This design was run with modified .lib files in place of the original ASAP7 PDK's. Gate delays, capacitances and power were changed (see the excerpt below), so these are not the results of the original ASAP7. The PDK's .lef, .gds and wire RC files are unchanged.

File: config.mk
export PLATFORM = asap7
export DESIGN_NAME = cmp_sort_ctrl_flat
export DESIGN_NICKNAME = d
export VERILOG_FILES = /design/src/rtl/cmp_sort_if.sv /design/src/rtl/cmp_sort_ctrl.sv /design/src/flat_wrapper.sv
export SDC_FILE = /design/constraint.sdc
export NUM_CORES = 1
export LEC_CHECK = 0
export BC_NLDM_LIB_FILES = /design/modified/asap7sc7p5t_AO_RVT_FF_nldm_211120.lib /design/modified/asap7sc7p5t_INVBUF_RVT_FF_nldm_220122.lib /design/modified/asap7sc7p5t_OA_RVT_FF_nldm_211120.lib /design/modified/asap7sc7p5t_SIMPLE_RVT_FF_nldm_211120.lib /design/modified/asap7sc7p5t_SEQ_RVT_FF_nldm_220123.lib
export BUFFER_PORTS_ARGS = -buffer_cell BUFx2_ASAP7_75t_R
export CELL_PAD_IN_SITES_DETAIL_PLACEMENT = 0
export CELL_PAD_IN_SITES_GLOBAL_PLACEMENT = 1
export CORE_MARGIN = 1.5
export CORE_UTILIZATION = 47
export CORNER = BC
export CTS_BUF_LIST = BUFx4_ASAP7_75t_R BUFx8_ASAP7_75t_R BUFx16f_ASAP7_75t_R
export DETAILED_ROUTE_END_ITERATION = 16
export HOLD_SLACK_MARGIN = 8.0
export PLACE_DENSITY_LB_ADDON = 0.05
export SLEW_MARGIN = 40
export SYNTH_ARGS = -nofsm -noshare
export SYNTH_HDL_FRONTEND = slang
export SYNTH_SLANG_ARGS = --single-unit
export TNS_END_PERCENT = 5
File: constraint.sdc
# times in ps, capacitances in fF
create_clock -name clk -period 190 [get_ports clk]
set_input_delay 19 -clock clk [delete_from_list [all_inputs] [get_ports clk]]
set_output_delay 19 -clock clk [all_outputs]
set_load 1 [all_outputs]
File: src/rtl/cmp_sort_if.sv
// Handshake/bus bundle for cmp_sort_ctrl: write port, start, read port and status.
// Optional statistics outputs exist only when SORT_STATS_EN is defined.
interface cmp_sort_if #(
  parameter int unsigned DEPTH = 4,
  parameter int unsigned WIDTH = 4
);
  localparam int unsigned AW = (DEPTH > 2) ? $clog2(DEPTH) : 1;

  logic             wr_en;
  logic [AW-1:0]    wr_addr;
  logic [WIDTH-1:0] wr_data;
  logic             start;
  logic [AW-1:0]    rd_addr;
  logic [WIDTH-1:0] rd_data;
  logic             busy;
  logic             done;
`ifdef SORT_STATS_EN
  logic [7:0]       cmp_cnt;
  logic [7:0]       swap_cnt;

  modport master (
    output wr_en, wr_addr, wr_data, start, rd_addr,
    input  rd_data, busy, done, cmp_cnt, swap_cnt
  );
  modport slave (
    input  wr_en, wr_addr, wr_data, start, rd_addr,
    output rd_data, busy, done, cmp_cnt, swap_cnt
  );
`else
  modport master (
    output wr_en, wr_addr, wr_data, start, rd_addr,
    input  rd_data, busy, done
  );
  modport slave (
    input  wr_en, wr_addr, wr_data, start, rd_addr,
    output rd_data, busy, done
  );
`endif
endinterface

File: src/rtl/cmp_sort_ctrl.sv
// In-place ascending bubble sorter: one shared greater-than compare (and optional swap) per clock.
// Define SORT_STATS_EN to add saturating compare/swap counters (cmp_cnt, swap_cnt).
module cmp_sort_ctrl #(
  parameter int unsigned DEPTH = 4,
  parameter int unsigned WIDTH = 4
) (
  input logic       clk,
  input logic       rst_n,
  cmp_sort_if.slave bus
);
  localparam int unsigned AW = (DEPTH > 2) ? $clog2(DEPTH) : 1;

  typedef enum logic [1:0] {
    IDLE = 2'd0,
    SORT = 2'd1,
    DONE = 2'd2
  } state_t;

  state_t           state, state_nxt;
  logic [WIDTH-1:0] mem [DEPTH];
  logic [AW-1:0]    j, j_nxt, pass, pass_nxt;
  logic             swapped, swapped_nxt;
  logic             busy_q, done_q, busy_nxt, done_nxt;

  logic [AW-1:0]    j1_c;
  logic [WIDTH-1:0] a_c, b_c;
  logic             gt_c, last_c, pass_last_c;
  logic             wr_ok_c, swap_c;

  // Shared comparator on the adjacent pair (j, j+1)
  assign j1_c        = j + AW'(1);
  assign a_c         = mem[j];
  assign b_c         = mem[j1_c];
  assign gt_c        = a_c > b_c;
  assign last_c      = (j == (AW'(DEPTH - 2) - pass));
  assign pass_last_c = (pass == AW'(DEPTH - 2));

  assign bus.rd_data = mem[bus.rd_addr];
  assign bus.busy    = busy_q;
  assign bus.done    = done_q;

  always_comb begin
    state_nxt   = state;
    j_nxt       = j;
    pass_nxt    = pass;
    swapped_nxt = swapped;
    wr_ok_c     = 1'b0;
    swap_c      = 1'b0;
    case (state)
      IDLE, DONE: begin
        wr_ok_c = bus.wr_en;
        if (bus.start) begin
          state_nxt   = SORT;
          j_nxt       = '0;
          pass_nxt    = '0;
          swapped_nxt = 1'b0;
        end else if (bus.wr_en) begin
          state_nxt = IDLE;
        end
      end
      SORT: begin
        swap_c = gt_c;
        if (last_c) begin
          // A clean pass, or the final pass, means the array is ordered
          if (!(swapped || gt_c) || pass_last_c) begin
            state_nxt = DONE;
          end else begin
            pass_nxt    = pass + AW'(1);
            j_nxt       = '0;
            swapped_nxt = 1'b0;
          end
        end else begin
          j_nxt       = j1_c;
          swapped_nxt = swapped | gt_c;
        end
      end
      default: state_nxt = IDLE;
    endcase
    busy_nxt = (state_nxt == SORT);
    done_nxt = (state_nxt == DONE);
  end

  always_ff @(posedge clk or negedge rst_n) begin
    if (!rst_n) begin
      state   <= IDLE;
      busy_q  <= 1'b0;
      done_q  <= 1'b0;
      j       <= '0;
      pass    <= '0;
      swapped <= 1'b0;
    end else begin
      state   <= state_nxt;
      busy_q  <= busy_nxt;
      done_q  <= done_nxt;
      j       <= j_nxt;
      pass    <= pass_nxt;
      swapped <= swapped_nxt;
    end
  end

  // Register file: host writes outside SORT, pair swaps during SORT
  always_ff @(posedge clk or negedge rst_n) begin
    if (!rst_n) begin
      for (int i = 0; i < int'(DEPTH); i++) mem[i] <= '0;
    end else if (wr_ok_c) begin
      mem[bus.wr_addr] <= bus.wr_data;
    end else if (swap_c) begin
      mem[j]    <= b_c;
      mem[j1_c] <= a_c;
    end
  end

`ifdef SORT_STATS_EN
  logic [7:0] cmp_q, swp_q;

  always_ff @(posedge clk or negedge rst_n) begin
    if (!rst_n) begin
      cmp_q <= 8'd0;
      swp_q <= 8'd0;
    end else if (state != SORT && bus.start) begin
      cmp_q <= 8'd0;
      swp_q <= 8'd0;
    end else begin
      if (state == SORT && cmp_q != 8'hFF) cmp_q <= cmp_q + 8'd1;
      if (swap_c && swp_q != 8'hFF)        swp_q <= swp_q + 8'd1;
    end
  end

  assign bus.cmp_cnt  = cmp_q;
  assign bus.swap_cnt = swp_q;
`endif

endmodule
File: src/flat_wrapper.sv
// flat-port wrapper written by rule: the top's interface ports become plain ports
module cmp_sort_ctrl_flat 
#(
  parameter int unsigned DEPTH = 4,
  parameter int unsigned WIDTH = 4
)
  (clk, rst_n, bus_wr_en, bus_wr_addr, bus_wr_data, bus_start, bus_rd_addr, bus_rd_data, bus_busy, bus_done);
  cmp_sort_if #(.DEPTH(DEPTH), .WIDTH(WIDTH)) bus_i ();
  input logic clk;
  input logic rst_n;
  input wire logic [$bits(bus_i.wr_en)-1:0] bus_wr_en;
  input wire logic [$bits(bus_i.wr_addr)-1:0] bus_wr_addr;
  input wire logic [$bits(bus_i.wr_data)-1:0] bus_wr_data;
  input wire logic [$bits(bus_i.start)-1:0] bus_start;
  input wire logic [$bits(bus_i.rd_addr)-1:0] bus_rd_addr;
  output wire logic [$bits(bus_i.rd_data)-1:0] bus_rd_data;
  output wire logic [$bits(bus_i.busy)-1:0] bus_busy;
  output wire logic [$bits(bus_i.done)-1:0] bus_done;
  assign bus_i.wr_en = bus_wr_en;
  assign bus_i.wr_addr = bus_wr_addr;
  assign bus_i.wr_data = bus_wr_data;
  assign bus_i.start = bus_start;
  assign bus_i.rd_addr = bus_rd_addr;
  assign bus_rd_data = bus_i.rd_data;
  assign bus_busy = bus_i.busy;
  assign bus_done = bus_i.done;
  cmp_sort_ctrl #(.DEPTH(DEPTH), .WIDTH(WIDTH)) u_core (.clk(clk), .rst_n(rst_n), .bus(bus_i));
endmodule
File: asap7_excerpts/config.mk
# From asap7/config.mk (excerpt)
# The design's config.mk overrides what is set with ?=.
export DONT_USE_CELLS          = *x1p*_ASAP7* *xp*_ASAP7*
export DONT_USE_CELLS          += SDF* ICG*
export MIN_ROUTING_LAYER       ?= M2
export MIN_CLK_ROUTING_LAYER   ?= M4
export MAX_ROUTING_LAYER       ?= M7
File: asap7_excerpts/tech.lef
# From asap7/lef/asap7_tech_1x_201209.lef (excerpt)
LAYER M1
  TYPE ROUTING ;
  DIRECTION VERTICAL ;
  PITCH 0.036 ;
  WIDTH 0.018 ;
END M1
LAYER M2
  TYPE ROUTING ;
  DIRECTION HORIZONTAL ;
  WIDTH 0.018 ;
  PITCH 0.045 0.036 ;
END M2
LAYER M3
  TYPE ROUTING ;
  DIRECTION VERTICAL ;
  PITCH 0.036 ;
  WIDTH 0.018 ;
END M3
LAYER M4
  TYPE ROUTING ;
  DIRECTION HORIZONTAL ;
  PITCH 0.048 ;
  WIDTH 0.024 ;
END M4
LAYER M5
  TYPE ROUTING ;
  DIRECTION VERTICAL ;
  PITCH 0.048 ;
  WIDTH 0.024 ;
END M5
LAYER M6
  TYPE ROUTING ;
  DIRECTION HORIZONTAL ;
  PITCH 0.064 ;
  WIDTH 0.032 ;
END M6
LAYER M7
  TYPE ROUTING ;
  DIRECTION VERTICAL ;
  PITCH 0.064 ;
  WIDTH 0.032 ;
  TYPE ROUTING ;
  DIRECTION VERTICAL ;
END M7
# From asap7/lef/asap7sc7p5t_28_R_1x_220121a.lef (excerpt)
SITE asap7sc7p5t
  CLASS CORE ;
  SIZE 0.054 BY 0.270 ;
END asap7sc7p5t
File: asap7_excerpts/setRC.tcl
# From asap7/setRC.tcl (excerpt)
# kohm/um and fF/um, for estimates until the routed wires are extracted.
set_layer_rc -layer M2 -resistance 4.62311E-02 -capacitance 1.84542E-01
set_layer_rc -layer M3 -resistance 3.63251E-02 -capacitance 1.53955E-01
set_layer_rc -layer M4 -resistance 2.03083E-02 -capacitance 1.89434E-01
set_layer_rc -layer M5 -resistance 1.93005E-02 -capacitance 1.71593E-01
set_layer_rc -layer M6 -resistance 1.18619E-02 -capacitance 1.76146E-01
set_layer_rc -layer M7 -resistance 1.25311E-02 -capacitance 1.47030E-01
set_wire_rc -signal -resistance 3.23151E-02 -capacitance 1.73323E-01
set_wire_rc -clock -resistance 5.13971E-02 -capacitance 1.44549E-01
File: asap7_excerpts/modified/cells.lib
/* modified .lib: these are not the original PDK's values */
/* An excerpt, not the whole library; the values are the modified ones that the flow read. Cells:
   for some kinds of gate, the type with the most instances after synthesis of the first run. Some
   cells of the worst setup path after synthesis of the first run are included. Some of that path's
   arcs have their delay table, with only the index points near the path's slews and loads. Further
   tables are examples, with their first few index points only. Units and nominal conditions, the
   same in each file, are given once. Other cells, attributes and tables are omitted. */
/* /design/modified/asap7sc7p5t_AO_RVT_FF_nldm_211120.lib (modified) */
library (asap7sc7p5t_AO_RVT_FF_nldm_211120) {
  delay_model : table_lookup;
  capacitive_load_unit (1,ff);
  leakage_power_unit : "1pW";
  time_unit : "1ps";
  voltage_unit : "1V";
  nom_voltage : 0.77;
  lu_table_template (delay_template_7x7_x1) {
    variable_1 : input_net_transition;
    variable_2 : total_output_net_capacitance;
  }
  power_lut_template (power_template_7x7_x1) {
    variable_1 : input_transition_time;
    variable_2 : total_output_net_capacitance;
  }
  cell (AO21x1_ASAP7_75t_R) {
    area : 0.08748;
    leakage_power () {
      value : 65.6121;
    }
    pin (Y) {
      direction : output;
      function : "(A1 * A2) + (B)";
      max_capacitance : 46.08;
      internal_power () {
        related_pin : "B";
        when : "(!A1 * !A2)";
        rise_power (power_template_7x7_x1) {
          index_1 ("5, 10, 20");
          index_2 ("0.72, 1.44, 2.88");
          values ( \
            "0.0946679, 0.0991215, 0.102984", \
            "0.0901223, 0.093787, 0.0977846", \
            "0.0874608, 0.0907828, 0.0950046" \
          );
        }
      }
    }
    pin (A1) {
      direction : input;
      capacitance : 0.582808;
    }
    pin (A2) {
      direction : input;
      capacitance : 0.596123;
    }
    pin (B) {
      direction : input;
      capacitance : 0.596395;
    }
  }
  cell (AO21x2_ASAP7_75t_R) {
    area : 0.10206;
    pin (Y) {
      direction : output;
      function : "(A1 * A2) + (B)";
      max_capacitance : 92.16;
      timing () {
        related_pin : "A2";
        timing_sense : positive_unate;
        timing_type : combinational;
        cell_fall (delay_template_7x7_x1) {
          index_1 ("5, 10, 20");
          index_2 ("1.44, 2.88, 5.76");
          values ( \
            "11.0446, 12.676, 15.3855", \
            "11.9205, 13.5523, 16.2721", \
            "13.931, 15.5408, 18.2454" \
          );
        }
      }
    }
    pin (A1) {
      direction : input;
      capacitance : 0.582457;
    }
    pin (A2) {
      direction : input;
      capacitance : 0.597425;
    }
    pin (B) {
      direction : input;
      capacitance : 0.597662;
    }
  }
}
/* /design/modified/asap7sc7p5t_INVBUF_RVT_FF_nldm_220122.lib (modified) */
library (asap7sc7p5t_INVBUF_RVT_FF_nldm_211120) {
  lu_table_template (delay_template_7x7_x1) {
    variable_1 : input_net_transition;
    variable_2 : total_output_net_capacitance;
  }
  cell (BUFx2_ASAP7_75t_R) {
    area : 0.0729;
    leakage_power () {
      value : 98.2858;
    }
    pin (Y) {
      direction : output;
      function : "A";
      max_capacitance : 92.16;
    }
    pin (A) {
      direction : input;
      capacitance : 0.634746;
    }
  }
  cell (BUFx3_ASAP7_75t_R) {
    area : 0.08748;
    pin (Y) {
      direction : output;
      function : "A";
      max_capacitance : 92.16;
      timing () {
        related_pin : "A";
        timing_sense : positive_unate;
        timing_type : combinational;
        cell_fall (delay_template_7x7_x1) {
          index_1 ("5, 10");
          index_2 ("5.76, 11.52");
          values ( \
            "10.2313, 13.2059", \
            "11.2284, 14.2042" \
          );
        }
      }
    }
    pin (A) {
      direction : input;
      capacitance : 0.762864;
    }
  }
  cell (INVx1_ASAP7_75t_R) {
    area : 0.04374;
    leakage_power () {
      value : 20.5482;
    }
    pin (Y) {
      direction : output;
      function : "!A";
      max_capacitance : 46.08;
    }
    pin (A) {
      direction : input;
      capacitance : 0.567484;
    }
  }
  cell (INVx2_ASAP7_75t_R) {
    area : 0.05832;
    pin (Y) {
      direction : output;
      function : "!A";
      max_capacitance : 92.16;
      timing () {
        related_pin : "A";
        timing_sense : negative_unate;
        timing_type : combinational;
        cell_rise (delay_template_7x7_x1) {
          index_1 ("5, 10, 20");
          index_2 ("1.44, 2.88");
          values ( \
            "2.88578, 4.03272", \
            "3.7037, 5.03227", \
            "4.87278, 6.64511" \
          );
        }
      }
    }
    pin (A) {
      direction : input;
      capacitance : 1.09597;
    }
  }
}
/* /design/modified/asap7sc7p5t_OA_RVT_FF_nldm_211120.lib (modified) */
library (asap7sc7p5t_OA_RVT_FF_nldm_211120) {
  lu_table_template (delay_template_7x7_x1) {
    variable_1 : input_net_transition;
    variable_2 : total_output_net_capacitance;
  }
  cell (OA21x2_ASAP7_75t_R) {
    area : 0.10206;
    leakage_power () {
      value : 81.6912;
    }
    pin (Y) {
      direction : output;
      function : "(A1 * B) + (A2 * B)";
      max_capacitance : 92.16;
      timing () {
        related_pin : "A1";
        timing_sense : positive_unate;
        timing_type : combinational;
        cell_fall (delay_template_7x7_x1) {
          index_1 ("5, 10, 20");
          index_2 ("1.44, 2.88");
          values ( \
            "15.12, 17.3322", \
            "16.0695, 18.2771", \
            "18.0267, 20.2275" \
          );
        }
      }
    }
    pin (A1) {
      direction : input;
      capacitance : 0.599806;
    }
    pin (A2) {
      direction : input;
      capacitance : 0.629035;
    }
    pin (B) {
      direction : input;
      capacitance : 0.617231;
    }
  }
}
/* /design/modified/asap7sc7p5t_SIMPLE_RVT_FF_nldm_211120.lib (modified) */
library (asap7sc7p5t_SIMPLE_RVT_FF_nldm_250407) {
  lu_table_template (delay_template_7x7) {
    variable_1 : input_net_transition;
    variable_2 : total_output_net_capacitance;
  }
  power_lut_template (power_template_7x7) {
    variable_1 : input_transition_time;
    variable_2 : total_output_net_capacitance;
  }
  cell (AND3x1_ASAP7_75t_R) {
    area : 0.08748;
    cell_leakage_power : 68.3512;
    leakage_power () {
      value : 68.3512;
    }
    pin (Y) {
      direction : output;
      function : "(A * B * C)";
      max_capacitance : 46.08;
      timing () {
        related_pin : "C";
        timing_sense : positive_unate;
        timing_type : combinational;
        cell_rise (delay_template_7x7) {
          index_1 ("10, 20, 40");
          index_2 ("0.72, 1.44");
          values ( \
            "17.4479, 19.9962", \
            "18.6225, 21.1794", \
            "20.3151, 22.9434" \
          );
        }
      }
    }
    pin (A) {
      direction : input;
      capacitance : 0.614123;
    }
    pin (B) {
      direction : input;
      capacitance : 0.5757;
    }
    pin (C) {
      direction : input;
      capacitance : 0.606692;
    }
  }
  cell (MAJx2_ASAP7_75t_R) {
    area : 0.13122;
    cell_leakage_power : 97.9634;
    leakage_power () {
      value : 97.9634;
    }
    pin (Y) {
      direction : output;
      function : "(A * B) + (A * C) + (B * C)";
      max_capacitance : 92.16;
      timing () {
        related_pin : "A";
        timing_sense : positive_unate;
        timing_type : combinational;
        cell_rise (delay_template_7x7) {
          index_1 ("5, 10");
          index_2 ("1.44, 2.88, 5.76");
          values ( \
            "9.71256, 11.2152, 13.7858", \
            "10.5567, 12.057, 14.6214" \
          );
        }
      }
    }
    pin (A) {
      direction : input;
      capacitance : 0.798708;
    }
    pin (B) {
      direction : input;
      capacitance : 1.51335;
    }
    pin (C) {
      direction : input;
      capacitance : 1.30324;
    }
  }
  cell (NAND2x1_ASAP7_75t_R) {
    area : 0.08748;
    cell_leakage_power : 70.8321;
    leakage_power () {
      value : 70.8321;
    }
    pin (Y) {
      direction : output;
      function : "(!A) + (!B)";
      max_capacitance : 46.08;
      timing () {
        related_pin : "B";
        timing_sense : negative_unate;
        timing_type : combinational;
        cell_rise (delay_template_7x7) {
          index_1 ("5, 10");
          index_2 ("0.72, 1.44");
          values ( \
            "3.48858, 4.65477", \
            "4.37017, 5.55318" \
          );
        }
      }
      internal_power () {
        related_pin : "B";
        rise_power (power_template_7x7) {
          index_1 ("5, 10, 20");
          index_2 ("0.72, 1.44, 2.88");
          values ( \
            "0.243452, 0.266172, 0.28696", \
            "0.222043, 0.241755, 0.264682", \
            "0.214474, 0.226266, 0.242087" \
          );
        }
      }
    }
    pin (A) {
      direction : input;
      capacitance : 1.25162;
    }
    pin (B) {
      direction : input;
      capacitance : 1.25344;
    }
  }
  cell (NOR2x1_ASAP7_75t_R) {
    area : 0.08748;
    cell_leakage_power : 41.2856;
    leakage_power () {
      value : 41.2856;
    }
    pin (Y) {
      direction : output;
      function : "(!A * !B)";
      max_capacitance : 46.08;
      timing () {
        related_pin : "A";
        timing_sense : negative_unate;
        timing_type : combinational;
        cell_rise (delay_template_7x7) {
          index_1 ("5, 10, 20");
          index_2 ("0.72, 1.44, 2.88");
          values ( \
            "3.70679, 4.73882, 6.75734", \
            "4.37261, 5.43758, 7.4662", \
            "5.2304, 6.50014, 8.75426" \
          );
        }
      }
    }
    pin (A) {
      direction : input;
      capacitance : 0.947813;
    }
    pin (B) {
      direction : input;
      capacitance : 0.960645;
    }
  }
  cell (OR3x1_ASAP7_75t_R) {
    area : 0.08748;
    cell_leakage_power : 37.8595;
    leakage_power () {
      value : 37.8595;
    }
    pin (Y) {
      direction : output;
      function : "(A) + (B) + (C)";
      max_capacitance : 46.08;
      timing () {
        related_pin : "A";
        timing_sense : positive_unate;
        timing_type : combinational;
        cell_rise (delay_template_7x7) {
          index_1 ("5, 10");
          index_2 ("0.72, 1.44, 2.88");
          values ( \
            "5.99132, 7.23966, 9.57948", \
            "6.83532, 8.08524, 10.4296" \
          );
        }
      }
    }
    pin (A) {
      direction : input;
      capacitance : 0.627547;
    }
    pin (B) {
      direction : input;
      capacitance : 0.58866;
    }
    pin (C) {
      direction : input;
      capacitance : 0.620417;
    }
  }
  cell (TIEHIx1_ASAP7_75t_R) {
    area : 0.04374;
    cell_leakage_power : 0.492962;
    leakage_power () {
      value : 0.492962;
    }
    pin (H) {
      direction : output;
      function : "1";
    }
  }
  cell (XNOR2x2_ASAP7_75t_R) {
    area : 0.16038;
    cell_leakage_power : 154.365;
    leakage_power () {
      value : 154.365;
    }
    pin (Y) {
      direction : output;
      function : "(A * B) + (!A * !B)";
      max_capacitance : 92.16;
      timing () {
        related_pin : "A";
        timing_sense : non_unate;
        timing_type : combinational;
        cell_rise (delay_template_7x7) {
          index_1 ("5, 10");
          index_2 ("1.44, 2.88, 5.76");
          values ( \
            "16.3809, 18.1721, 21.3881", \
            "17.2937, 19.0892, 22.3019" \
          );
        }
      }
    }
    pin (A) {
      direction : input;
      capacitance : 1.02813;
    }
    pin (B) {
      direction : input;
      capacitance : 0.963623;
    }
  }
}
/* /design/modified/asap7sc7p5t_SEQ_RVT_FF_nldm_220123.lib (modified) */
library (asap7sc7p5t_SEQ_RVT_FF_nldm_220123) {
  lu_table_template (delay_template_7x7) {
    variable_1 : input_net_transition;
    variable_2 : total_output_net_capacitance;
  }
  power_lut_template (passive_power_template_7x1) {
    variable_1 : input_transition_time;
  }
  cell (DFFASRHQNx1_ASAP7_75t_R) {
    area : 0.37908;
    leakage_power () {
      value : 198.298;
    }
    pin (QN) {
      direction : output;
      function : "IQN";
      max_capacitance : 46.08;
      timing () {
        related_pin : "CLK";
        timing_sense : non_unate;
        timing_type : rising_edge;
        cell_fall (delay_template_7x7) {
          index_1 ("5, 10");
          index_2 ("2.88, 5.76");
          values ( \
            "24.3134, 29.3227", \
            "25.1131, 30.1209" \
          );
        }
      }
    }
    pin (CLK) {
      direction : input;
      capacitance : 0.407553;
      internal_power () {
        when : "(!D * !RESETN * !SETN * !QN)";
        rise_power (passive_power_template_7x1) {
          index_1 ("5, 10");
          values ( \
            "0.337845, 0.332957" \
          );
        }
      }
    }
    pin (D) {
      direction : input;
      capacitance : 0.504977;
    }
    pin (RESETN) {
      direction : input;
      capacitance : 0.650356;
    }
    pin (SETN) {
      direction : input;
      capacitance : 0.943213;
    }
    ff (IQN,IQNN) {
      clear : "!SETN";
      clocked_on : "CLK";
      next_state : "!D";
      preset : "!RESETN";
    }
  }
}
The following results are with the modified .lib, not the original.
* After elaboration in Yosys (flattened, before gate mapping)
Index checks and enable logic that the tools add are counted.
Word-level totals: input bits 12, word-level logic and storage cells 86, flip-flop bits (word level) 25, output and inout port bits 6
Operators by class: reductions and logical operators 12, $lt $le $gt $ge 8, bitwise gates (word level) 5, equal/unequal tests 10, mux-type cells 38, $add $sub $neg 3
Operators by type and width (number):
- $bwmux W16 | 3
- $mux W4 | 9
- $mux W16 | 2
- $bmux W4 S2 | 3
- $demux W4 S2 | 3
- $mux W2 | 9
- $ge A3 B3 Y1 const B | 4
- $not A2 Y3 | 4
- $pmux W2 S2 | 3
- $lt A3 B1 Y1 const B | 3
- $eq A2 B2 Y1 const B | 3
- $mux W1 | 5
- $add A2 B1 Y2 const B | 2
- $eq A2 B1 Y1 const B | 2
- $gt A4 B4 Y1 | 1
- $ne A2 B2 Y1 const B | 2
- $reduce_and A4 Y1 | 1
- $reduce_bool A2 Y1 | 2
- $logic_and A1 B1 Y1 | 3
- $ne A3 B3 Y1 const B | 1
- $reduce_and A3 Y1 | 1
- $eq A2 B2 Y1 | 1
- $logic_not A2 Y1 | 1
- $logic_or A1 B1 Y1 | 2
- 6 further kinds | 6

* Logic depth before layout (Yosys ltp)
Gate-level depths: netlist of the first run.
word-level depth 13, mapped depth 11

* Least setup slack after synthesis of the first run
Ideal clock, no wire load.
path kind flip-flop to flip-flop, from reg u_core.j[0], to reg u_core.mem[8] in the netlist's numbering, slack 31.1 ps, arrival time 151.3 ps, required time 182.4 ps, setup time 7.6 ps, path buffers 3, cell stages (with the launch flop) 12, cells stage by stage DFFASRHQNx1 BUFx6f INVx2 BUFx3 AND3x1 OAI21x1 AO21x1 AO21x2 OA21x2 BUFx3 NAND2x1 OA21x2
Between the ends: longest elaborated chain between the ends 9, elaborated cells between the ends (all ways) 26, those cells by class 1 x add/sub; 5 x order compare; 15 x mux; 2 x bitwise; 3 x reduce/logical
Ends and longest elaborated chain:
- from (decl) | line cmp_sort_ctrl.sv:21 | logic [AW-1:0] j, j_nxt, pass, pass_nxt;
- from (signal assigned) | line cmp_sort_ctrl.sv:95 | j <= j_nxt;
- branches (longest 9 deep; another with $gt A4 B4 Y1)
- to (signal, indexed assignment) | line cmp_sort_ctrl.sv:106 | mem[bus.wr_addr] <= bus.wr_data;
- to (decl) | line cmp_sort_ctrl.sv:20 | logic [WIDTH-1:0] mem [DEPTH];
Several ways; the timed one is not identified. The select of a mux whose other input is x is not followed. A chain may end at the register's enable or synchronous reset.

* Worst setup path after layout of the first run
from reg u_core.j[0], to reg u_core.mem[4] in the netlist's numbering
Same word-level chain as after synthesis.

* Cells and area after synthesis of the first run, for the excerpt's cell types
Cells by type:
- NAND2x1 | number 37, area 3.237 um2
- AO21x1 | number 26, area 2.274 um2
- DFFASRHQNx1 | number 23, area 8.719 um2
- INVx1 | number 23, area 1.006 um2
- OA21x2 | number 17, area 1.735 um2
- BUFx2 | number 14, area 1.021 um2
- NOR2x1 | number 12, area 1.050 um2
- OR3x1 | number 12, area 1.050 um2
- AND3x1 | number 10, area 0.875 um2
- BUFx3 | number 3, area 0.262 um2
- INVx2 | number 2, area 0.117 um2
- XNOR2x2 | number 1, area 0.160 um2
- MAJx2 | number 1, area 0.131 um2
- AO21x2 | number 1, area 0.102 um2
- TIEHIx1 | number 1, area 0.044 um2
- other types (20) | number 78, area 9.579 um2
- all cells | number 261, area 31.362 um2

* Worst setup path after synthesis of the first run, arc by arc
Ideal clock, no wire load.
Launch: path kind flip-flop to flip-flop, launch clock arrival 0.0 ps
Arcs:
- DFFASRHQNx1 | pins CLK -> QN, transitions rise -> fall, input transition 0.0 ps, fanout 2, load capacitance 4.04 fF, cell delay 25.5 ps
- BUFx6f | pins A -> Y, transitions fall -> fall, input transition 16.8 ps, fanout 10, load capacitance 9.24 fF, cell delay 11.6 ps
- INVx2 | pins A -> Y, transitions fall -> rise, input transition 7.1 ps, fanout 4, load capacitance 2.53 fF, cell delay 4.2 ps
- BUFx3 | pins A -> Y, transitions rise -> rise, input transition 5.5 ps, fanout 10, load capacitance 9.20 fF, cell delay 12.1 ps
- AND3x1 | pins C -> Y, transitions rise -> rise, input transition 13.3 ps, fanout 1, load capacitance 1.20 fF, cell delay 19.5 ps
- OAI21x1 | pins A1 -> Y, transitions rise -> fall, input transition 11.7 ps, fanout 2, load capacitance 1.74 fF, cell delay 8.1 ps
- AO21x1 | pins A1 -> Y, transitions fall -> fall, input transition 12.7 ps, fanout 2, load capacitance 1.49 fF, cell delay 12.4 ps
- AO21x2 | pins A2 -> Y, transitions fall -> fall, input transition 7.1 ps, fanout 6, load capacitance 4.15 fF, cell delay 14.3 ps
- OA21x2 | pins A1 -> Y, transitions fall -> fall, input transition 9.7 ps, fanout 1, load capacitance 0.76 fF, cell delay 15.0 ps
- BUFx3 | pins A -> Y, transitions fall -> fall, input transition 5.7 ps, fanout 8, load capacitance 7.41 fF, cell delay 11.2 ps
- NAND2x1 | pins B -> Y, transitions fall -> rise, input transition 9.5 ps, fanout 1, load capacitance 0.62 fF, cell delay 4.1 ps
- OA21x2 | pins B -> Y, transitions rise -> rise, input transition 7.0 ps, fanout 1, load capacitance 0.50 fF, cell delay 13.3 ps
End of the path: arrival time 151.3 ps, required time 182.4 ps, slack 31.1 ps

The following results are with the modified .lib, not the original.
==> flow_summary_export.csv, run 1 <==
group,metric,value,unit
outcome,outcome,"complete, no violations",
cts,clk_latency,25,ps
yosys,synth_top_area_frac,0.278,
placement,place_congestion,0.566,
critical_path,crit_required,207,ps
cts,clock-root-buffer,"BUFx4",
yosys,yosysSeqAreaShare,0.278,
cts,cts_setup_buffers,0,
timing,finalCriticalPeriod,186,ps
yosys,yosys.area_share.simple,0.261,
yosys,synth-seq-cells,23,
critical_path,worstSetupPathType,"reg -> reg",
routing,num_vias,2514,
timing,fmax,5360,MHz
yosys,ys_warn_count,1,
yosys,postSynthCellCount,261,
yosys,synth-adder-area-share,0.00418,
yosys,synth_largest_area_cell,"DFFASRHQNx1",
cts,numCtsBuffers,3,
pwr,ir_drop,12600,uV
routing,first_pass_iters,3,
yosys,ys_types,35,
timing,min_period_over_period,0.981,
pwr,p_total,2.13,mW
timing,max_slew_margin,0.809,
pwr,p_leak,15.7,nW
critical_path,r2r-start,"u_core.j[0]",
routing,drtIter0Drc,120,
routing,vias_per_cell,7.12,
placement,hpwl,547,um
yosys,synth_compound_area_frac,0.359,
yosys,synth_ff_type,"DFFASRHQNx1",
floorplanning,die_w,11.2,um
timing,worst_pin_slew,61.1,ps
pwr,p_per_area,60900,mW/mm2
yosys,syn_area,31.4,um2
critical_path,r2r_slack,4,ps
critical_path,worstPathArrival,204,ps
floorplanning,initial_core_util,0.491,
yosys,synthArstFlopShare,1.00,
timing,report.final.slew_viol_count,0,
global_routing,grt_max_degree,39,
floorplanning,rows,29,
floorplanning,core-area,63.8,um2
timing,timing_hold_violations_final,0,
critical_path,critPathMaxFanout,38,
global_routing,grt_overflow,0,
layout,antenna_cells,0,
cts,cts.clk_slew.worst_paths,11,ps
cts,tritoncts,"built",
layout,fin_area,34.9,um2
layout,drive_gt1_frac,0.285,
floorplanning,die_h,11.2,um
hold_path,hp-class,"in -> async",
placement,io_buffer_count,17,
yosys,synth_comb_area_leader,"compound AO/OA/AOI/OAI gates",
timing,setup_viol,0,
timing,final.setup.tns,0,ps
floorplanning,die_area,125,um2
routing,final_antenna_net_count,0,
routing,drc,0,
cts,htree_levels,1,
global_routing,grt_pass1_vias,2175,
timing,fin_skew,1.84,ps
critical_path,endpoint_kind,"register",
cts,ctsLongestPathBuffers,2,
timing,grt_setup_unrepaired,"false",
placement,place_area,34.1,um2
floorplanning,ios,18,
cts,clkSinkCount,23,
yosys,synthXorXnorAreaFrac,0.0102,
routing,avgRoutedWirePerCell,2.04,um
critical_path,cp-start-kind,"register",
run,drv_cap,0,
yosys,synthTopCellsByArea,"DFFASRHQNx1 28%, NAND2x1 10%, AO21x1 7.3%, OA211x2 6.0%, OA21x2 5.5%",
critical_path,reg2reg_depth,8,
global_routing,grt_pass1_wl,1140,um
routing,drt-total-wl,720,um
yosys,postSynthAreaPerCell,0.120,um2
global_routing,track_usage,0.0716,
layout,area_delta_synth_final,11.2,%
layout,fin_nets,308,
critical_path,worstSetupStartpoint,"u_core.j[0]",
critical_path,r2r_end,"u_core.mem[4]",
## metrics by stage
stage,cells,utilization,setup slack [ps],hold slack (ps)
floorplan,283,-,31.1,10.2
global placement,343,0.534,18.6,28.8
detailed placement,343,0.534,19.2,28.9
CTS,353,0.546,17.9,10.4
global route,353,0.546,4.26,11.2
finish,353,0.546,3.57,9.42
## power by group
part,total [mW],internal [mW],switching [mW]
clock,0.103,0.0500,0.0526
sequential,0.518,0.343,0.175
combinational,1.51,0.725,0.780
## layout make-up
| cell class | instances | area, um2 |
|---|---|---|
| tap | 58 | 1.69 |
| tie | 23 | 1.01 |
| inverter | 25 | 1.12 |
| timing repair buffer | 27 | 2.08 |
| fill | 378 | 29.0 |
| sequential | 23 | 8.72 |
| multi-input combinational | 193 | 19.9 |
| clock buffer | 3 | 0.306 |
| clock inverter | 1 | 0.0583 |
## Yosys cell counts (2+ instances only)
library cell	number
AND3x1	10
AO21x1	26
OA211x2	16
OR3x1	12
AOI22x1	2
BUFx3	3
OAI22x1	6
NAND2x1	37
INVx1	23
NOR2x1	12
DFFASRHQNx1	23
OAI21x1	7
AND2x2	5
OR4x1	2
AO32x1	6
AO22x1	9
BUFx6f	2
BUFx2	14
AOI21x1	7
OA21x2	17
AND4x1	5
OR2x2	3
INVx2	2
## critical path, cell delays in order (launching register included)
cell,delay [ps]
DFFASRHQNx1,22
BUFx6f,11
NAND2x2,14
OA33x2,19
AND3x2,23
OA21x2,15
OA21x2,14
AO21x1,22
OA21x2,20
## cells by family after synthesis
| family | count (synthesis) |
|---|---|
| AO/OA/AOI/OAI | 100 |
| XOR/XNOR | 2 |
| adder cells (fa/ha/maj) | 1 |
| buffers and inverters | 44 |
| flip-flops | 23 |
| other | 1 |
| AND/OR/NAND/NOR | 90 |
## how the worst max path moves through the flow
stage / depth (start not counted) / to / slack (ps)
floorplan: 11 / u_core.mem[8] / 31
global placement: 8 / u_core.mem[0] / 19
detailed placement: 8 / u_core.mem[0] / 19
CTS: 8 / u_core.mem[0] / 18
global route: 8 / u_core.mem[13] / 4
finish: 8 / u_core.mem[4] / 4
## cell usage in the layout (no fill, tap or decap), types with 3 or more instances in the layout
| master | n |
|---|---|
| BUFx2 | 23 |
| BUFx3 | 3 |
| DFFASRHQNx1 | 23 |
| AND2x2 | 5 |
| AND3x1 | 10 |
| INVx1 | 23 |
| OR3x1 | 12 |
| OA211x2 | 16 |
| AO32x1 | 6 |
| NAND2x1 | 37 |
| AO22x1 | 9 |
| INVx2 | 3 |
| OAI22x1 | 6 |
| AND4x1 | 5 |
| TIEHIx1 | 23 |
| BUFx4 | 3 |
| OR2x2 | 3 |
| AOI21x1 | 7 |
| AO21x1 | 26 |
| NOR2x1 | 12 |
| OA21x2 | 17 |
| OAI21x1 | 7 |
## what timing repair did
action	CTS	global route
endpoints found under the hold margin	28	0
hold buffers	6	0
resized for setup	0	0
endpoints found under the setup margin	0	0
## state kept, by name, indices dropped and copies added, names as in the netlist
| register | count |
|---|---|
| u_core.swapped | 1 |
| u_core.pass | 2 |
| u_core.state | 2 |
| u_core.mem | 16 |
| u_core.j | 2 |
## per-layer routing
metal / part of all wire / global-route usage / vias up / wire length, um
M1: - / - / 971 / -
M2: 0.43 / 0.189 / 1374 / 310
M3: 0.44 / 0.129 / 158 / 320
M4: 0.11 / 0.0155 / 11 / 76
M5: 0.018 / 0.0147 / 0 / 13
M6: 0 / 0 / 0 / 0
M7: 0 / 0 / - / 0
Power figures use the tool's default switching activity.
==> run 2: changes to the inputs <==
- CORE_MARGIN: 1.5 -> 1
The following results are with the modified .lib, not the original.
==> flow_summary_export.csv, run 2 (same netlist as run 1, synthesis figures left out) <==
group,metric,value,unit
outcome,outcome,"complete, no violations",
routing,vias_per_cell,7.17,
pwr,p_leak,15.8,nW
layout,regMostFlops,"u_core.mem",
timing,setup_viol,0,
routing,num_vias,2539,
cts,ctsLongestPathBuffers,2,
timing,finalCriticalPeriod,171,ps
critical_path,worstPathArrival,188,ps
hold_path,hp-class,"in -> async",
floorplanning,rows,29,
cts,clkSinkCount,23,
critical_path,endpoint_kind,"register",
timing,final.setup.tns,0,ps
cts,clock-root-buffer,"BUFx4",
critical_path,worst_path_most_repeated_cell,"OA21x2",
floorplanning,die_h,10.2,um
layout,fin_nets,309,
floorplanning,die_w,10.2,um
layout,final_cell_mix,"37 x NAND2x1, 26 x AO21x1",
timing,fmax,5860,MHz
critical_path,critPathMaxFanout,25,
floorplanning,initial_core_util,0.494,
routing,drt-total-wl,720,um
critical_path,worstSetupPathType,"reg -> reg",
layout,fin_area,35.0,um2
critical_path,crit_family,"compound AO/OA/AOI/OAI gates",
critical_path,path_depth,8,
timing,grt_setup_unrepaired,"false",
timing,max_slew_margin,0.851,
placement,place_area,34.2,um2
global_routing,grt_max_degree,26,
routing,drc,0,
timing,setup_ws,19.2,ps
pwr,p_per_area,61000,mW/mm2
placement,io_buffer_count,17,
placement,pre_cts_ws,21.7,ps
global_routing,grt_pass1_wl,1150,um
timing,fin_skew,2.35,ps
critical_path,cp_num_buf_inv,1,
layout,layout_commonest_cell,"NAND2x1",
placement,place_congestion,0.577,
floorplanning,ios,18,
global_routing,grt_pass1_vias,2205,
layout,area_delta_synth_final,11.5,%
critical_path,slowest_stage,"AND3x2",
cts,tritoncts,"built",
critical_path,max_stage_delay,23,ps
cts,cts.clk_slew.worst_paths,11,ps
critical_path,reg2reg_depth,8,
pwr,ir_drop,11600,uV
layout,drive_gt1_frac,0.287,
timing,timing_hold_violations_final,0,
routing,avgRoutedWirePerCell,2.03,um
timing,min_period_over_period,0.899,
pwr,p_total,2.13,mW
critical_path,crit_required,207,ps
cts,numCtsBuffers,3,
placement,hpwl,546,um
global_routing,grt_overflow,0,
global_routing,track_usage,0.0895,
floorplanning,die_area,103,um2
routing,first_pass_iters,3,
critical_path,r2r-start,"u_core.j[0]",
floorplanning,core-area,63.4,um2
run,drv_cap,0,
layout,utilization,0.551,
layout,largest_reg_flops,16,
routing,drtIter0Drc,94,
cts,cts_setup_buffers,0,
timing,worst_pin_slew,47.6,ps
critical_path,crit_chain,"BUFx6f -> NAND2x2 -> OA33x2 -> AND3x2 -> OA21x2 -> OA21x2 -> AO21x1 -> OA21x2",
critical_path,cp-start-kind,"register",
critical_path,worstSetupStartpoint,"u_core.j[0]",
cts,htree_levels,1,
routing,final_antenna_net_count,0,
cts,clk_latency,25,ps
timing,report.final.slew_viol_count,0,
layout,antenna_cells,0,
## run 2: cell types whose count changed in the layout (fill, tap and decap cells not counted), sizes merged
cell  previous run  this run
BUF             30        31
## run 2: routing by layer
metal | wire, um | share of wire | GRT usage
M7 | 0 | 0 | 0
M6 | 0 | 0 | 0
M5 | 8 | 0.011 | 0.0147
M4 | 73 | 0.10 | 0.0161
M3 | 327 | 0.45 | 0.163
M2 | 311 | 0.43 | 0.242
## run 2: what timing repair did
action	CTS	global route
hold buffers	6	0
hold endpoints to repair	28	0
gates resized for setup	0	0
## run 2: final cells by class
type,count,area (um2)
fill,359,28.4
multi-input combinational,193,19.9
sequential,23,8.72
timing repair buffer,28,2.17
tap,58,1.69
inverter,25,1.12
tie,23,1.01
clock buffer,3,0.306
clock inverter,1,0.0583
## run 2: worst paths after layout
| kind | to | slack [ps] |
|---|---|---|
| max reg2reg | u_core.mem[13] | 19 |
| max in group asynchronous | u_core.mem[9] | 169 |
| min in group clk | u_core.mem[2] | 11 |
| min reg2reg | u_core.mem[15] | 30 |
| min | u_core.pass[0] | 9 |
| max | u_core.mem[13] | 19 |
## run 2: where the power goes
group / switching [mW] / internal [mW]
clock network: 0.0533 / 0.0500
registers: 0.176 / 0.343
logic: 0.782 / 0.731
## run 2: per-stage QoR
stage | hold slack, ps | std cells
finish | 9.05 | 354
global placement | 28.9 | 344
floorplan | 10.2 | 283
detailed placement | 29.3 | 344
global route | 11.0 | 354
CTS | 11.4 | 354
==> run 3: changes to the inputs <==
- CTS_BUF_LIST: BUFx4_ASAP7_75t_R BUFx8_ASAP7_75t_R BUFx16f_ASAP7_75t_R -> BUFx16f_ASAP7_75t_R
- MAX_ROUTING_LAYER: not set -> M5
The following results are with the modified .lib, not the original.
==> flow_summary_export.csv, run 3 (same netlist as run 1, synthesis figures left out) <==
group,metric,value,unit
outcome,outcome,"complete, no violations",
routing,first_pass_iters,3,
routing,avgRoutedWirePerCell,2.02,um
global_routing,grt_pass1_wl,1110,um
floorplanning,die_w,10.2,um
routing,num_vias,2474,
placement,hpwl,535,um
timing,setup_viol,0,
cts,htree_levels,1,
cts,clkSinkCount,23,
timing,max_slew_margin,0.862,
cts,cts_hold_buf,0,
floorplanning,core-area,63.4,um2
pwr,ir_drop,12000,uV
routing,vias_per_cell,7.11,
hold_path,hp-class,"in -> async",
critical_path,crit_chain,"INVx2 -> OA211x2 -> AO21x1 -> AO22x1 -> AO21x2 -> AO21x1 -> OA211x2 -> AOI21x1",
global_routing,grt_max_degree,26,
timing,fmax,5830,MHz
routing,drt-total-wl,704,um
layout,utilization,0.555,
run,drv_cap,0,
cts,numCtsBuffers,3,
layout,regMostFlops,"u_core.mem",
critical_path,worstPathArrival,183,ps
pwr,p_leak,16.3,nW
layout,area_delta_synth_final,12.2,%
timing,final.setup.tns,0,ps
floorplanning,die_h,10.2,um
routing,final_antenna_net_count,0,
placement,place_congestion,0.615,
floorplanning,initial_core_util,0.494,
floorplanning,ios,18,
timing,worst_pin_slew,44.1,ps
critical_path,cp-start-kind,"register",
critical_path,crit_required,201,ps
layout,antenna_cells,0,
layout,fin_nets,303,
layout,ff_latch_area,8.72,um2
cts,cts_resized,0,
cts,clk_latency,19,ps
timing,finalCriticalPeriod,172,ps
critical_path,slowest_stage,"DFFASRHQNx1",
cts,tritoncts,"built",
timing,min_period_over_period,0.904,
cts,clock-root-buffer,"BUFx16f",
critical_path,endpoint_kind,"register",
cts,cts_setup_buffers,0,
floorplanning,rows,29,
floorplanning,die_area,103,um2
layout,multi_input_area,19.9,um2
layout,final_cell_mix,"37 x NAND2x1, 26 x AO21x1, 23 x INVx1, 23 x DFFASRHQNx1, 23 x TIEHIx1",
global_routing,grt_pass1_vias,2175,
layout,drive_gt1_frac,0.272,
layout,largest_reg_flops,16,
critical_path,critPathMaxFanout,9,
timing,fin_skew,1.79,ps
layout,layout_commonest_cell,"NAND2x1",
critical_path,worstSetupPathType,"reg -> reg",
global_routing,grt_overflow,0,
cts,cts.clk_slew.worst_paths,6,ps
routing,drc,0,
timing,grt_setup_unrepaired,"false",
global_routing,track_usage,0.112,
routing,drtIter0Drc,52,
placement,io_buffer_count,17,
pwr,p_per_area,64700,mW/mm2
cts,ctsLongestPathBuffers,2,
critical_path,max_stage_delay,32,ps
timing,report.final.slew_viol_count,0,
layout,fillers,374,
timing,timing_hold_violations_final,0,
[run 3: layout make-up]
cell class	instances	share of cell area
Clock buffer	3	0.0273
Clock inverter	1	0.00166
Inverter	25	0.0319
Multi-Input combinational cell	193	0.565
Sequential cell	23	0.248
Tap cell	58	0.0481
Tie cell	23	0.0286
Timing Repair Buffer	22	0.0493
[run 3: path summary, 6_finish.rpt]
kind                                startpoint              end  slack, ps  cells past startpoint
worst max-delay path               u_core.j[1]    u_core.mem[3]         18                      8
worst min-delay path                     rst_n  u_core.state[1]         10                      1
worst max register to register     u_core.j[1]    u_core.mem[3]         18                      8
worst min register to register  u_core.mem[15]   u_core.mem[15]         30                      2
max in group asynchronous                rst_n    u_core.mem[7]        171                      1
min in group clk                bus_wr_data[2]    u_core.mem[2]         12                      3
[run 3: worst max-delay path: cells and delay by family (launching register included)]
| kind | cells | cell delay [ps] |
|---|---|---|
| flip-flops | 1 | 32 |
| AO/OA/AOI/OAI | 7 | 118 |
| buffers and inverters | 1 | 10 |
[run 3: stage by stage]
step	power [mW]	worst slack [ps]	cell area, um2	hold WS [ps]	instances
3_5_place_dp	2.01	21.5	34.2	28.8	344
6_report	2.28	18.3	35.2	9.61	348
3_3_place_gp	2.02	22.7	34.2	28.8	344
5_1_grt	2.35	14.8	35.2	10.6	348
4_1_cts	2.28	20.0	35.2	9.94	348
2_1_floorplan	1.92	31.1	32.3	10.2	283
[run 3: layer usage]
layer | vias to the layer above | wire, um | track usage
M1 | 961 | - | -
M2 | 1351 | 293 | 0.216
M3 | 150 | 325 | 0.164
M4 | 12 | 76 | 0.0242
M5 | 0 | 9 | 0.0139
M6 | 0 | 0 | -
M7 | - | 0 | -
[run 3: where the power goes]
part | leakage [nW] | internal (mW) | switching [mW]
clock network | 1.13 | 0.184 | 0.0663
registers | 2.82 | 0.345 | 0.174
logic | 12.4 | 0.729 | 0.777
